[config.mk]
export PLATFORM = ihp-sg13g2
export DESIGN_NAME = word_hash_sequencer_flat
export DESIGN_NICKNAME = d
export VERILOG_FILES = /design/src/rtl/censor_pkg.sv /design/src/rtl/word_hash_sequencer_if.sv /design/src/rtl/word_hash_sequencer_assembler.sv /design/src/rtl/word_hash_sequencer.sv /design/src/flat_wrapper.sv
export SDC_FILE = /design/constraint.sdc
export NUM_CORES = 1
export LEC_CHECK = 0
export ABC_AREA = 1
export BUFFER_PORTS_ARGS = -buffer_cell sg13g2_buf_4
export CORE_ASPECT_RATIO = 0.8
export CORE_MARGIN = 20
export CORE_UTILIZATION = 25
export CTS_CLUSTER_DIAMETER = 50
export CTS_CLUSTER_SIZE = 7
export DETAILED_ROUTE_END_ITERATION = 10
export PLACE_DENSITY_LB_ADDON = 0.3
export SYNTH_ARGS = -nofsm -noshare
export SYNTH_HDL_FRONTEND = slang
export SYNTH_SLANG_ARGS = --single-unit
[constraint.sdc]
create_clock -name clock -period 2.1 [get_ports clock]
set_clock_uncertainty 0.1 [all_clocks]
set_input_delay 0 -clock clock [delete_from_list [all_inputs] [get_ports clock]]
set_output_delay 0 -clock clock [all_outputs]
set_load 0.01 [all_outputs]
[src/rtl/censor_pkg.sv]
// Shared constants, state encoding and result payload for the word hash sequencer.
package censor_pkg;

    localparam int unsigned MAX_LEN_DEF = 32;
    localparam int unsigned HASH_W_DEF  = 32;
    localparam int unsigned WORD_W      = 8 * MAX_LEN_DEF;
    localparam int unsigned LEN_W       = 6;

    localparam logic [7:0] CH_SPACE = 8'h20;
    localparam logic [7:0] CH_TAB   = 8'h09;
    localparam logic [7:0] CH_LF    = 8'h0A;
    localparam logic [7:0] CH_CR    = 8'h0D;

    typedef enum logic [1:0] {
        COLLECT,
        HASH,
        EMIT
    } state_e;

    typedef struct packed {
        logic [WORD_W-1:0]     word;
        logic [HASH_W_DEF-1:0] hash;
        logic                  is_present;
        logic [LEN_W-1:0]      len;
        logic                  truncated;
    } result_t;

    function automatic logic is_delim(input logic [7:0] b);
        return (b == CH_SPACE) || (b == CH_TAB) || (b == CH_LF) || (b == CH_CR);
    endfunction

endpackage

[src/rtl/word_hash_sequencer_if.sv]
// Byte stream, hash engine and result channels of the word hash sequencer.
interface word_hash_sequencer_if
    import censor_pkg::*;
#(
    parameter int unsigned MAX_LEN = 32,
    parameter int unsigned HASH_W  = 32,
    parameter int unsigned CNT_W   = 16
);
    logic                   in_valid;
    logic                   in_ready;
    logic [7:0]             in_data;
    logic                   in_last;

    logic                   eng_enable;
    logic                   eng_ready;
    logic [8*MAX_LEN-1:0]   eng_word;
    logic [HASH_W-1:0]      eng_hash;
    logic                   eng_is_present;

    logic                   res_valid;
    logic                   res_ready;
    logic [8*MAX_LEN-1:0]   res_word;
    logic [HASH_W-1:0]      res_hash;
    logic                   res_is_present;
    logic [LEN_W-1:0]       res_len;
    logic                   res_truncated;

    logic [CNT_W-1:0]       word_count;
    logic [CNT_W-1:0]       hit_count;

    modport slave (
        input  in_valid, in_data, in_last, eng_ready, eng_hash, eng_is_present, res_ready,
        output in_ready, eng_enable, eng_word, res_valid, res_word, res_hash,
               res_is_present, res_len, res_truncated, word_count, hit_count
    );

    modport master (
        output in_valid, in_data, in_last, eng_ready, eng_hash, eng_is_present, res_ready,
        input  in_ready, eng_enable, eng_word, res_valid, res_word, res_hash,
               res_is_present, res_len, res_truncated, word_count, hit_count
    );
endinterface

[src/rtl/word_hash_sequencer_assembler.sv]
// Packs accepted characters into the word buffer and flags word boundaries.
module word_assembler
    import censor_pkg::*;
#(
    parameter int unsigned MAX_LEN = MAX_LEN_DEF
) (
    input  logic                 clk_i,
    input  logic                 rst_i,
    input  logic                 accept_i,
    input  logic [7:0]           data_i,
    input  logic                 last_i,
    input  logic                 clear_i,
    output logic [8*MAX_LEN-1:0] word_o,
    output logic [LEN_W-1:0]     len_o,
    output logic                 trunc_o,
    output logic                 done_c_o
);
    localparam int unsigned WW = 8 * MAX_LEN;

    logic [WW-1:0]    wbuf_q;
    logic [LEN_W-1:0] len_q;
    logic             trunc_q;
    logic             delim_c;

    assign delim_c = is_delim(data_i);

    // A character always leaves len>0 (appended or overflowing), so in_last on it closes the word.
    assign done_c_o = accept_i && (delim_c ? (len_q != '0) : last_i);

    always_ff @(posedge clk_i) begin
        if (rst_i || clear_i) begin
            wbuf_q  <= '0;
            len_q   <= '0;
            trunc_q <= 1'b0;
        end else if (accept_i && !delim_c) begin
            if (len_q < LEN_W'(MAX_LEN)) begin
                wbuf_q <= {wbuf_q[WW-9:0], data_i};
                len_q  <= len_q + LEN_W'(1);
            end else begin
                trunc_q <= 1'b1;
            end
        end
    end

    assign word_o  = wbuf_q;
    assign len_o   = len_q;
    assign trunc_o = trunc_q;

endmodule

[src/rtl/word_hash_sequencer.sv]
// Tokenises a byte stream into words, hashes each via the shared engine and emits one result per word.
module word_hash_sequencer
    import censor_pkg::*;
#(
    parameter int unsigned MAX_LEN = MAX_LEN_DEF,
    parameter int unsigned HASH_W  = HASH_W_DEF,
    parameter int unsigned CNT_W   = 16
) (
    input logic                  clock,
    input logic                  reset,
    word_hash_sequencer_if.slave bus
);
    localparam int unsigned WORD_BITS = 8 * MAX_LEN;

    state_e               state_q;
    logic                 in_ready_q;
    logic                 eng_enable_q;
    logic                 res_valid_q;
    result_t              res_q;
    logic [CNT_W-1:0]     word_count_q;
    logic [CNT_W-1:0]     word_count_d;
    logic [CNT_W-1:0]     hit_count_q;
    logic [CNT_W-1:0]     hit_count_d;

    logic [WORD_BITS-1:0] asm_word;
    logic [LEN_W-1:0]     asm_len;
    logic                 asm_trunc;
    logic                 word_done_c;
    logic                 accept_c;
    logic                 clear_c;
    logic                 hit_c;
    logic [HASH_W-1:0]    hash_c;

    assign accept_c = bus.in_valid && in_ready_q;
    assign clear_c  = (state_q == EMIT) && res_valid_q && bus.res_ready;
    assign hash_c   = bus.eng_hash;
    assign hit_c    = bus.eng_is_present;

    word_assembler #(.MAX_LEN(MAX_LEN)) u_asm (
        .clk_i    (clock),
        .rst_i    (reset),
        .accept_i (accept_c),
        .data_i   (bus.in_data),
        .last_i   (bus.in_last),
        .clear_i  (clear_c),
        .word_o   (asm_word),
        .len_o    (asm_len),
        .trunc_o  (asm_trunc),
        .done_c_o (word_done_c)
    );

    // Saturating statistics increments.
    always_comb begin
        word_count_d = word_count_q;
        hit_count_d  = hit_count_q;
        if (word_count_q != '1) word_count_d = word_count_q + CNT_W'(1);
        if (hit_c && (hit_count_q != '1)) hit_count_d = hit_count_q + CNT_W'(1);
    end

    always_ff @(posedge clock) begin
        if (reset) begin
            state_q      <= COLLECT;
            in_ready_q   <= 1'b0;
            eng_enable_q <= 1'b0;
            res_valid_q  <= 1'b0;
            res_q        <= '0;
            word_count_q <= '0;
            hit_count_q  <= '0;
        end else begin
            case (state_q)
                COLLECT: begin
                    if (word_done_c) begin
                        state_q      <= HASH;
                        in_ready_q   <= 1'b0;
                        eng_enable_q <= 1'b1;
                    end else begin
                        in_ready_q   <= 1'b1;
                    end
                end
                HASH: begin
                    if (eng_enable_q && bus.eng_ready) begin
                        state_q      <= EMIT;
                        eng_enable_q <= 1'b0;
                        res_valid_q  <= 1'b1;
                        res_q        <= '{word: asm_word, hash: hash_c, is_present: hit_c,
                                          len: asm_len, truncated: asm_trunc};
                        word_count_q <= word_count_d;
                        hit_count_q  <= hit_count_d;
                    end
                end
                EMIT: begin
                    if (clear_c) begin
                        state_q     <= COLLECT;
                        res_valid_q <= 1'b0;
                        in_ready_q  <= 1'b1;
                    end
                end
                default: state_q <= COLLECT;
            endcase
        end
    end

    assign bus.in_ready       = in_ready_q;
    assign bus.eng_enable     = eng_enable_q;
    assign bus.eng_word       = asm_word;
    assign bus.res_valid      = res_valid_q;
    assign bus.res_word       = res_q.word;
    assign bus.res_hash       = res_q.hash;
    assign bus.res_is_present = res_q.is_present;
    assign bus.res_len        = res_q.len;
    assign bus.res_truncated  = res_q.truncated;
    assign bus.word_count     = word_count_q;
    assign bus.hit_count      = hit_count_q;

endmodule

[src/flat_wrapper.sv]
// flat-port wrapper written by rule: the top's interface ports become plain ports
module word_hash_sequencer_flat import censor_pkg::*;
#(
    parameter int unsigned MAX_LEN = MAX_LEN_DEF,
    parameter int unsigned HASH_W  = HASH_W_DEF,
    parameter int unsigned CNT_W   = 16
)
  (clock, reset, bus_in_valid, bus_in_data, bus_in_last, bus_eng_ready, bus_eng_hash, bus_eng_is_present, bus_res_ready, bus_in_ready, bus_eng_enable, bus_eng_word, bus_res_valid, bus_res_word, bus_res_hash, bus_res_is_present, bus_res_len, bus_res_truncated, bus_word_count, bus_hit_count);
  word_hash_sequencer_if #(.MAX_LEN(MAX_LEN), .HASH_W(HASH_W), .CNT_W(CNT_W)) bus_i ();
  input logic clock;
  input logic reset;
  input wire logic [$bits(bus_i.in_valid)-1:0] bus_in_valid;
  input wire logic [$bits(bus_i.in_data)-1:0] bus_in_data;
  input wire logic [$bits(bus_i.in_last)-1:0] bus_in_last;
  input wire logic [$bits(bus_i.eng_ready)-1:0] bus_eng_ready;
  input wire logic [$bits(bus_i.eng_hash)-1:0] bus_eng_hash;
  input wire logic [$bits(bus_i.eng_is_present)-1:0] bus_eng_is_present;
  input wire logic [$bits(bus_i.res_ready)-1:0] bus_res_ready;
  output wire logic [$bits(bus_i.in_ready)-1:0] bus_in_ready;
  output wire logic [$bits(bus_i.eng_enable)-1:0] bus_eng_enable;
  output wire logic [$bits(bus_i.eng_word)-1:0] bus_eng_word;
  output wire logic [$bits(bus_i.res_valid)-1:0] bus_res_valid;
  output wire logic [$bits(bus_i.res_word)-1:0] bus_res_word;
  output wire logic [$bits(bus_i.res_hash)-1:0] bus_res_hash;
  output wire logic [$bits(bus_i.res_is_present)-1:0] bus_res_is_present;
  output wire logic [$bits(bus_i.res_len)-1:0] bus_res_len;
  output wire logic [$bits(bus_i.res_truncated)-1:0] bus_res_truncated;
  output wire logic [$bits(bus_i.word_count)-1:0] bus_word_count;
  output wire logic [$bits(bus_i.hit_count)-1:0] bus_hit_count;
  assign bus_i.in_valid = bus_in_valid;
  assign bus_i.in_data = bus_in_data;
  assign bus_i.in_last = bus_in_last;
  assign bus_i.eng_ready = bus_eng_ready;
  assign bus_i.eng_hash = bus_eng_hash;
  assign bus_i.eng_is_present = bus_eng_is_present;
  assign bus_i.res_ready = bus_res_ready;
  assign bus_in_ready = bus_i.in_ready;
  assign bus_eng_enable = bus_i.eng_enable;
  assign bus_eng_word = bus_i.eng_word;
  assign bus_res_valid = bus_i.res_valid;
  assign bus_res_word = bus_i.res_word;
  assign bus_res_hash = bus_i.res_hash;
  assign bus_res_is_present = bus_i.res_is_present;
  assign bus_res_len = bus_i.res_len;
  assign bus_res_truncated = bus_i.res_truncated;
  assign bus_word_count = bus_i.word_count;
  assign bus_hit_count = bus_i.hit_count;
  word_hash_sequencer #(.MAX_LEN(MAX_LEN), .HASH_W(HASH_W), .CNT_W(CNT_W)) u_core (.clock(clock), .reset(reset), .bus(bus_i));
endmodule
==> results.py, run 1 <==
metrics = {
    "outcome": {
        "status": "finished, violations left",
        "failed_checks": "fanout limit",
    },
    "timing": {
        "max_freq_mhz": 521.2,
        "period_needed_ps": 1919,
        "final_max_slew_viol_count": 0,
        "whs_ps": 97.88,
        "fin_ws_ps": 181.3,
        "worst_pin_slew_ps": 392.3,
        "finalCritPeriodShare_pct": 91.37,
        "setup_tns_ps": 0,
        "drv_fanout": 1,
        "finalHoldViolations": 0,
        "relSlewSlack_pct": 84.35,
        "setup_viol": 0,
        "rsz0062_at_grt": "no",
    },
    "route": {
        "first_pass_iters": 5,
        "drc": 0,
        "wl_metal3_mm": 64.93,
        "routed_via_density": 5.207,
        "wl_mm": 129.6,
        "wl_metal2_mm": 63.54,
        "ant_nets": 0,
        "num_vias": 21262,
        "wl_per_cell_um": 31.74,
        "dr.first_iter.drc_count": 749,
        "dr_wl_metal4_mm": 1.130,
    },
    "synthesis": {
        "synth_compound_area_share_pct": 23.09,
        "synthSimpleGateAreaFrac_pct": 3.388,
        "synth_ff_type": "dfrbpq_1",
        "syn_area_sq_um": 44760,
        "synth_cells": 2449,
        "ys_seq_area_share_pct": 65.22,
        "avgSynthCellArea_sq_um": 18.28,
        "synth_cell_types": 30,
        "synthMuxAreaShare_pct": 0,
        "synth_comb_area_leader": "compound AO/OA/AOI/OAI gates",
        "ys_ff_latch": 596,
        "synth-xor-area-share_pct": 0.4864,
        "yosysWarningCount": 1,
    },
    "worst_setup_path": {
        "cp_data_required_time_ps": 2230,
        "path_buf_inv": 2,
        "start_kind": "flip-flop",
        "critPathSlowestCell": "dfrbpq_1",
        "cp_max_fo": 7,
        "crit_path_start": "u_core.bus.hit_count[1]$_SDFFE_PP0P_",
        "end_kind": "flip-flop",
        "worstPathCellList": "nand2_2 > nor3_2 > nand4_1 > nor3_2 > nand4_1 > nor3_2 > nand3_1 > buf_2 > buf_1 > nand3_1 > nand2_2 > nor2_2",
        "slowest_delay_ps": 230,
        "crit_path_frequent_cell": "nor3_2",
        "cp_top_family": "simple AND/OR/NAND/NOR gates",
        "crit_type": "flip-flop to flip-flop",
        "timing.rr.start": "u_core.bus.hit_count[1]$_SDFFE_PP0P_",
        "crit_arrival_ps": 2050,
    },
    "layout": {
        "fin_nets": 4065,
        "stdcell_area_sq_um": 67380,
        "n_antenna_cell": 0,
        "area_growth_pct": 50.51,
        "drive_gt1_share_pct": 22.21,
    },
    "pwr": {
        "p_leak_nw": 7357,
        "peakVddDrop_v": 0.006165,
        "total_power_mw": 31.84,
        "power_density_nw_per_um2": 472.6,
    },
    "floorplan": {
        "pin_count": 634,
        "rows": 99,
        "start_util_pct": 25.30,
        "tap_cells": 0,
        "die_width_um": 513.1,
        "die_y_um": 418.5,
        "core_sq_um": 176900,
        "dieArea_sq_um": 214700,
    },
    "run": {
        "maxCapViolations": 0,
    },
    "clock_network": {
        "clock_sinks": 596,
        "cts_buffers": 124,
        "clockBufferDepth": 3,
        "cts-root-buf": "buf_16",
        "path_clk_slew_ps": 20,
        "clk_latency_ps": 360,
        "cts_max_level": 4,
        "cts_tree": "done",
    },
    "worst_hold_path": {
        "worstHoldPathType": "input port to flip-flop",
        "min_from": "bus_eng_hash[23]",
    },
    "global_route": {
        "grt_max_degree": 17,
        "overflow": 0,
        "grt_pass1_wl_mm": 183.1,
        "grt_pass1_vias": 22338,
        "grt_antenna_before_repair": 0,
        "grt_use_total_pct": 7.598,
    },
    "placed_design": {
        "place_congestion": 0.5824,
        "postPlaceCellArea_sq_um": 59440,
        "hpwl_mm": 106.1,
        "dpl_worst_slack_ps": 80.63,
        "port_buffers": 633,
    },
}
==> per-stage QoR <==
| step | std cells | utilization, % |
|---|---|---|
| floorplan | 3044 | - |
| global placement | 3813 | 33.59 |
| detailed placement | 3815 | 33.60 |
| CTS | 4076 | 38.04 |
| global route | 4083 | 38.08 |
| finish | 4083 | 38.08 |
==> state kept, by name (all words and copies together) (netlist names) <==
register,cells
u_core.bus.hit_count,16
u_core.state_q,2
u_core.bus.res_valid,1
u_core.bus.res_word,256
u_core.bus.res_len,6
u_core.bus.word_count,16
u_core.bus.in_ready,1
u_core.u_asm.word_o,256
u_core.bus.res_is_present,1
u_core.bus.res_hash,32
u_core.bus.res_truncated,1
u_core.u_asm.trunc_o,1
u_core.u_asm.len_o,6
u_core.bus.eng_enable,1
==> cells in the mapped netlist, types with 5 or more instances <==
master	number	area (sq um)
o21ai_1	557	5053
inv_1	322	1753
nor2_1	25	181.4
nand2_2	15	163.3
a21oi_1	572	5189
nor2_2	16	174.2
nand4_1	5	54.43
nand3_1	29	263.1
xnor2_1	15	217.7
nor2b_1	5	45.36
nor3_2	6	97.98
buf_1	199	1444
dfrbpq_1	596	29200
nor3_1	16	145.2
nand2_1	39	283.0
==> per-layer routing <==
layer | global-route usage [%] | share of wire [%] | up-vias
Metal5 | 0 | 0.0054 | -
Metal4 | 0.007673 | 0.87 | 2
Metal3 | 14.00 | 50 | 202
Metal2 | 16.56 | 49 | 9671
Metal1 | - | - | 11387
==> timing repair <==
action	CTS	global route
setup buffers	0	7
endpoints found under the hold margin	68	0
resized for setup	0	1
endpoints found under the setup margin	0	9
hold buffers	70	0
==> layout by cell type (no fill, tap or decap), types with 25 or more instances in the layout <==
cell           synthesis  final
a21oi_1              572    572
buf_1                199    298
buf_16                 2    135
buf_2                  1     35
buf_4                  4    640
buf_8                  4     27
dfrbpq_1             596    596
dlygate4sd3_1          0     70
inv_1                322    339
nand2_1               39     39
nand3_1               29     29
nor2_1                25     25
o21ai_1              557    557
tiehi                  1    596
==> worst reg2reg max path: cells and delay by family (launching register included) <==
kind	cells	stage delay (ps)
buffers and inverters	2	300
flip-flops	1	230
AND/OR/NAND/NOR	10	1170
==> where the power goes <==
part | total [mW] | internal [mW] | switching, mW
clock network | 14.1 | 9.82 | 4.27
registers | 16.1 | 15.9 | 0.268
logic | 1.61 | 0.686 | 0.927
==> final timing paths <==
kind	slack [ps]	end	depth (start not counted)
setup / recovery	180	u_core.bus.hit_count[7]$_SDFFE_PP0P_	12
hold / removal	100	u_core.bus.res_hash[23]$_SDFFE_PP0P_	4
setup reg to reg	180	u_core.bus.hit_count[7]$_SDFFE_PP0P_	12
hold reg to reg	210	u_core.u_asm.len_o[3]$_SDFFE_PP0P_	2
==> cell type report <==
| class | instances | area [sq um] |
|---|---|---|
| clock buffers | 147 | 6407 |
| clock inverters | 44 | 317.5 |
| fillers | 11001 | 109600 |
| inverters | 324 | 1794 |
| multi-input cells | 1318 | 12070 |
| flip-flops and latches | 596 | 29200 |
| tie cells | 596 | 4326 |
| repair buffers | 1058 | 13270 |
==> logic make-up after synthesis <==
family                    Yosys count
other                               1
xor gates and xnor gates           15
DFF                               596
buffers and inverters             534
and+or+nand+nor                   167
AOI/OAI and AO/OA                1136
Power figures use the tool's default switching activity.
==> inputs of run 2 (changes only) <==
--- a/config.mk
+++ b/config.mk
@@ -14,6 +14,8 @@
 export CTS_CLUSTER_SIZE = 7
 export DETAILED_ROUTE_END_ITERATION = 10
 export PLACE_DENSITY_LB_ADDON = 0.3
+export REMOVE_ABC_BUFFERS = 1
+export SETUP_SLACK_MARGIN = 0.3
 export SYNTH_ARGS = -nofsm -noshare
 export SYNTH_HDL_FRONTEND = slang
 export SYNTH_SLANG_ARGS = --single-unit
==> run 2 against run 1 <==
Effect of this change:
- the run still ends with fanout limit unresolved
- count of clock-buffer cells in the layout fell by 2
- combinational power hardly changed
- critical path type unchanged
- die area unchanged
- clock power hardly changed
==> results.py, run 2 (synthesized netlist as in run 1, its figures left out) <==
metrics = {
    "global_route": {
        "overflow": 0,
        "grt_pass1_vias": 22302,
        "grt_pass1_wl_mm": 177.4,
        "grt_use_total_pct": 7.297,
        "grt_max_degree": 17,
        "grt_antenna_before_repair": 0,
    },
    "timing": {
        "relSlewSlack_pct": 82.75,
        "final_max_slew_viol_count": 0,
        "worst_pin_slew_ps": 432.6,
        "finalCritPeriodShare_pct": 80.81,
        "setup_viol": 0,
        "setup_tns_ps": 0,
        "period_needed_ps": 1697,
        "whs_ps": 90.57,
        "finalHoldViolations": 0,
        "rsz0062_at_grt": "yes",
        "fin_ws_ps": 403.0,
        "drv_fanout": 1,
        "max_freq_mhz": 589.3,
    },
    "pwr": {
        "p_leak_nw": 7349,
        "peakVddDrop_v": 0.005417,
        "total_power_mw": 31.77,
        "power_density_nw_per_um2": 470.8,
    },
    "route": {
        "wl_metal2_mm": 56.40,
        "highest_layer": "Metal4",
        "first_pass_iters": 4,
        "dr.first_iter.drc_count": 690,
        "wl_metal3_mm": 67.40,
        "ant_nets": 0,
        "num_vias": 20776,
        "routed_via_density": 5.083,
        "wl_mm": 124.4,
        "wl_per_cell_um": 30.43,
        "drc": 0,
        "dr_wl_metal4_um": 556,
    },
    "worst_hold_path": {
        "min_path_cells": 4,
        "worstHoldPathType": "input port to flip-flop",
        "min_from": "bus_eng_hash[14]",
        "hold_path_end": "u_core.bus.res_hash[14]$_SDFFE_PP0P_",
    },
    "layout": {
        "final_cell_mix": "buf_4 (649), tiehi (596), dfrbpq_1 (590)",
        "area_growth_pct": 50.77,
        "fin_nets": 4067,
        "layout.cells.non_filler": 4087,
        "final_common_cell": "buf_4",
        "final_util_pct": 38.15,
        "n_antenna_cell": 0,
        "drive_gt1_share_pct": 23.00,
        "stdcell_area_sq_um": 67490,
    },
    "clock_network": {
        "path_clk_slew_ps": 20,
        "cts-root-buf": "buf_16",
        "clockBufferDepth": 3,
        "cts_tree": "done",
        "clock_sinks": 596,
        "cts_max_level": 4,
        "cts_buffers": 122,
        "clk_latency_ps": 360,
    },
    "run": {
        "maxCapViolations": 0,
    },
    "floorplan": {
        "start_util_pct": 25.30,
        "die_y_um": 418.5,
        "core_sq_um": 176900,
        "tap_cells": 0,
        "die_width_um": 513.1,
        "rows": 99,
        "pin_count": 634,
        "dieArea_sq_um": 214700,
    },
    "worst_setup_path": {
        "crit_arrival_ps": 1830,
        "worst-r2r-setup-slack_ps": 400,
        "cp_max_fo": 6,
        "timing.rr.start": "u_core.bus.hit_count[1]$_SDFFE_PP0P_",
        "reg2reg_to": "u_core.bus.hit_count[6]$_SDFFE_PP0P_",
        "r2r_cells": 13,
        "end_kind": "flip-flop",
        "cp_data_required_time_ps": 2230,
        "start_kind": "flip-flop",
        "crit_type": "flip-flop to flip-flop",
    },
    "placed_design": {
        "port_buffers": 633,
        "dpl_worst_slack_ps": 187.5,
        "place_congestion": 0.5901,
        "hpwl_mm": 101.3,
        "placedCellCount": 3821,
        "postPlaceCellArea_sq_um": 59640,
    },
    "outcome": {
        "status": "finished, violations left",
        "failed_checks": "fanout limit",
    },
}
==> run 2: how the worst max path moves through the flow <==
| stage | startpoint | slack [ps] | end |
|---|---|---|---|
| floorplan | u_core.bus.eng_enable$_SDFFE_PP0P_ | -21950 | u_core.bus.hit_count[0]$_SDFFE_PP0P_ |
| global placement | u_core.bus.hit_count[1]$_SDFFE_PP0P_ | 230 | u_core.bus.hit_count[3]$_SDFFE_PP0P_ |
| detailed placement | u_core.bus.hit_count[1]$_SDFFE_PP0P_ | 190 | u_core.bus.hit_count[1]$_SDFFE_PP0P_ |
| CTS | u_core.bus.hit_count[1]$_SDFFE_PP0P_ | 290 | u_core.bus.hit_count[1]$_SDFFE_PP0P_ |
| global route | u_core.bus.word_count[0]$_SDFFE_PP0P_ | 250 | u_core.bus.word_count[0]$_SDFFE_PP0P_ |
| finish | u_core.bus.hit_count[1]$_SDFFE_PP0P_ | 400 | u_core.bus.hit_count[6]$_SDFFE_PP0P_ |
==> run 2: timing repair <==
action                                 4_1_cts  5_1_grt
setup buffers                                5       17
hold buffers                                54        0
gates resized for setup                      1       33
pin swaps                                    2       13
setup endpoints to repair                   19       35
endpoints found under the hold margin       63        0
==> run 2: critical path, cell delays in order (launching register included) <==
cell      delay [ps]
dfrbpq_2         210
nand2_2           80
nor3_2           100
nand4_1          160
nor3_2           130
nand4_1          160
nor3_2           110
nand3_1          140
nand2_2           70
buf_8             90
inv_16            30
buf_2            100
nor2_2            60
nor2_2            40
==> run 2: report_power, final <==
group	switching (mW)	internal, mW
combinational	0.923	0.681
sequential	0.230	15.9
clock	4.29	9.78
==> run 2: layer usage <==
metal | global-route usage [%] | vias up
Metal5 | 0 | -
Metal2 | 14.58 | 9287
Metal1 | - | 11396
Metal3 | 14.51 | 93
Metal4 | 0 | 0
==> run 2: final cells by class <==
cell class                 count  area (sq um)
timing repair buffer        1062         13330
fill                       11015        109400
clock inverter                46         306.6
clock buffer                 145          6381
inverter                     324          1802
tie                          596          4326
multi-input combinational   1318         12140
sequential                   596         29210
==> inputs of run 3 (changes only) <==
==> constraint.sdc (replaced) <==
create_clock -name clock -period 1.67 [get_ports clock]
set_clock_uncertainty 0.1 [all_clocks]
set_input_delay 0 -clock clock [delete_from_list [all_inputs] [get_ports clock]]
set_output_delay 0 -clock clock [all_outputs]
set_load 0.01 [all_outputs]
==> run 3 against run 2 <==
Effect of this change:
- the run ends with fanout limit, setup timing unresolved
- register-to-register slack got worse by 490 ps
- maximum frequency shrank 3.5%
- global-route usage hardly changed
- worst hold slack better by 8.8 ps
- non-clock buffer count rose by 106
- sequential power is 25% higher
- utilization up 1.2 points
==> results.py, run 3 (synthesized netlist as in run 1, its figures left out) <==
metrics = {
    "outcome": {
        "status": "finished, violations left",
        "failed_checks": "fanout limit, setup timing",
    },
    "floorplan": {
        "core_sq_um": 176900,
        "die_y_um": 418.5,
        "pin_count": 634,
        "dieArea_sq_um": 214700,
        "start_util_pct": 25.30,
        "die_width_um": 513.1,
        "tap_cells": 0,
        "rows": 99,
    },
    "layout": {
        "n_antenna_cell": 0,
        "fillers": 10836,
        "fin_nets": 4170,
        "stdcell_area_sq_um": 69590,
        "drive_gt1_share_pct": 26.25,
        "final_cell_mix": "buf_4 (679), tiehi (596), dfrbpq_1 (587)",
        "final_common_cell": "buf_4",
        "area_growth_pct": 55.46,
        "final_util_pct": 39.33,
    },
    "run": {
        "maxCapViolations": 0,
    },
    "clock_network": {
        "clockBufferDepth": 3,
        "clk_latency_ps": 350,
        "cts_tree": "done",
        "cts-root-buf": "buf_16",
        "path_clk_slew_ps": 20,
        "cts_max_level": 4,
        "cts_buffers": 119,
        "clock_sinks": 596,
    },
    "timing": {
        "finalHoldViolations": 0,
        "fin_ws_ps": -88.87,
        "worst_pin_slew_ps": 222.8,
        "whs_ps": 99.33,
        "rsz0062_at_grt": "yes",
        "final_max_slew_viol_count": 0,
        "max_freq_mhz": 568.5,
        "finalCritPeriodShare_pct": 105.3,
        "drv_fanout": 1,
        "setup_viol": 4,
        "period_needed_ps": 1759,
        "relSlewSlack_pct": 91.11,
    },
    "placed_design": {
        "hpwl_mm": 100.1,
        "place_congestion": 0.5894,
        "port_buffers": 633,
        "postPlaceCellArea_sq_um": 60200,
    },
    "global_route": {
        "grt_pass1_vias": 22840,
        "grt_antenna_before_repair": 0,
        "grt_use_total_pct": 7.312,
        "grt_pass1_wl_mm": 179.1,
        "overflow": 0,
        "grt_max_degree": 17,
    },
    "route": {
        "wl_metal3_mm": 65.52,
        "dr.first_iter.drc_count": 652,
        "dr_wl_metal4_um": 812,
        "wl_per_cell_um": 29.73,
        "drc": 0,
        "wl_metal2_mm": 58.10,
        "num_vias": 21123,
        "routed_via_density": 5.046,
        "highest_layer": "Metal4",
        "ant_nets": 0,
        "wl_mm": 124.4,
        "first_pass_iters": 4,
    },
    "worst_setup_path": {
        "crit_type": "flip-flop to flip-flop",
        "start_kind": "flip-flop",
        "end_kind": "flip-flop",
        "cp_max_fo": 2,
        "crit_arrival_ps": 1880,
        "cp_data_required_time_ps": 1790,
    },
    "pwr": {
        "peakVddDrop_v": 0.01889,
        "p_leak_nw": 7285,
        "power_density_nw_per_um2": 567.4,
    },
    "worst_hold_path": {
        "worstHoldPathType": "input port to flip-flop",
    },
}
run 3: cell count changes in the layout (fill, tap and decap cells not counted), moves of 9 or more:
| cell | previous run | this run |
|---|---|---|
| buf_4 | 649 | 679 |
| buf_1 | 306 | 244 |
| dlygate4sd3_1 | 52 | 73 |
| nand2_1 | 32 | 23 |
| buf_2 | 31 | 106 |
| buf_8 | 32 | 62 |
| nand2_2 | 22 | 31 |
run 3: timing repair:
action | CTS | global route
endpoints found under the setup margin | 258 | 515
setup buffers | 42 | 28
resized for setup | 70 | 178
hold buffers | 73 | 0
hold endpoints to repair | 88 | 0
pin swaps | 13 | 26
run 3: cell type report:
| class | instances | area, sq um | share of cell area [%] |
|---|---|---|---|
| flip-flops and latches | 596 | 29210 | 41.98 |
| repair buffers | 1168 | 15580 | 22.38 |
| multi-input cells | 1318 | 12220 | 17.56 |
| clock buffers | 139 | 6153 | 8.841 |
| tie cells | 596 | 4326 | 6.215 |
| inverters | 324 | 1800 | 2.586 |
| clock inverters | 45 | 301.2 | 0.4328 |
run 3: final timing paths:
kind / start / end / cells past startpoint / slack [ps]
setup / recovery: u_core.bus.word_count[1]$_SDFFE_PP0P_ / u_core.bus.word_count[3]$_SDFFE_PP0P_ / 19 / -90
hold / removal: bus_eng_hash[29] / u_core.bus.res_hash[29]$_SDFFE_PP0P_ / 4 / 100
setup reg to reg: u_core.bus.word_count[1]$_SDFFE_PP0P_ / u_core.bus.word_count[3]$_SDFFE_PP0P_ / 19 / -90
hold reg to reg: u_core.u_asm.len_o[3]$_SDFFE_PP0P_ / u_core.u_asm.len_o[3]$_SDFFE_PP0P_ / 2 / 210
run 3: critical path, stage by stage (launching register included):
cell      delay [ps]
dfrbpq_2         190
nand2_2           60
buf_1             70
buf_1             60
buf_1             60
buf_2             70
buf_2             80
buf_1             60
buf_2             70
buf_1             60
buf_2             70
buf_1             60
buf_1             70
buf_1             70
buf_1             60
buf_1             60
buf_2             90
nor3_2           120
nand2_2           90
a21oi_2           70
run 3: per-stage QoR:
step | worst slack [ps] | total power [mW] | instances | TNS, ps
after global routing | -172.1 | 40.56 | 4186 | -2480
after floorplan | -22380 | 21.68 | 2834 | -8653320
final | -88.87 | 39.49 | 4186 | -240.4
after detailed placement | -89.35 | 22.36 | 3859 | -950.7
after CTS | -1.265 | 39.65 | 4158 | -1.426
after global placement | -30.14 | 22.35 | 3855 | -55.69
run 3: per-layer routing:
| metal | vias up | track usage, % |
|---|---|---|
| Metal5 | - | 0 |
| Metal3 | 138 | 14.21 |
| Metal2 | 9399 | 15.00 |
| Metal4 | 0 | 0.02877 |
| Metal1 | 11586 | - |
run 3: where the power goes:
part | internal, mW | switching [mW]
Combinational | 0.962 | 1.17
Clock | 11.9 | 5.25
Sequential | 20.0 | 0.285
Total | 32.8 | 6.71
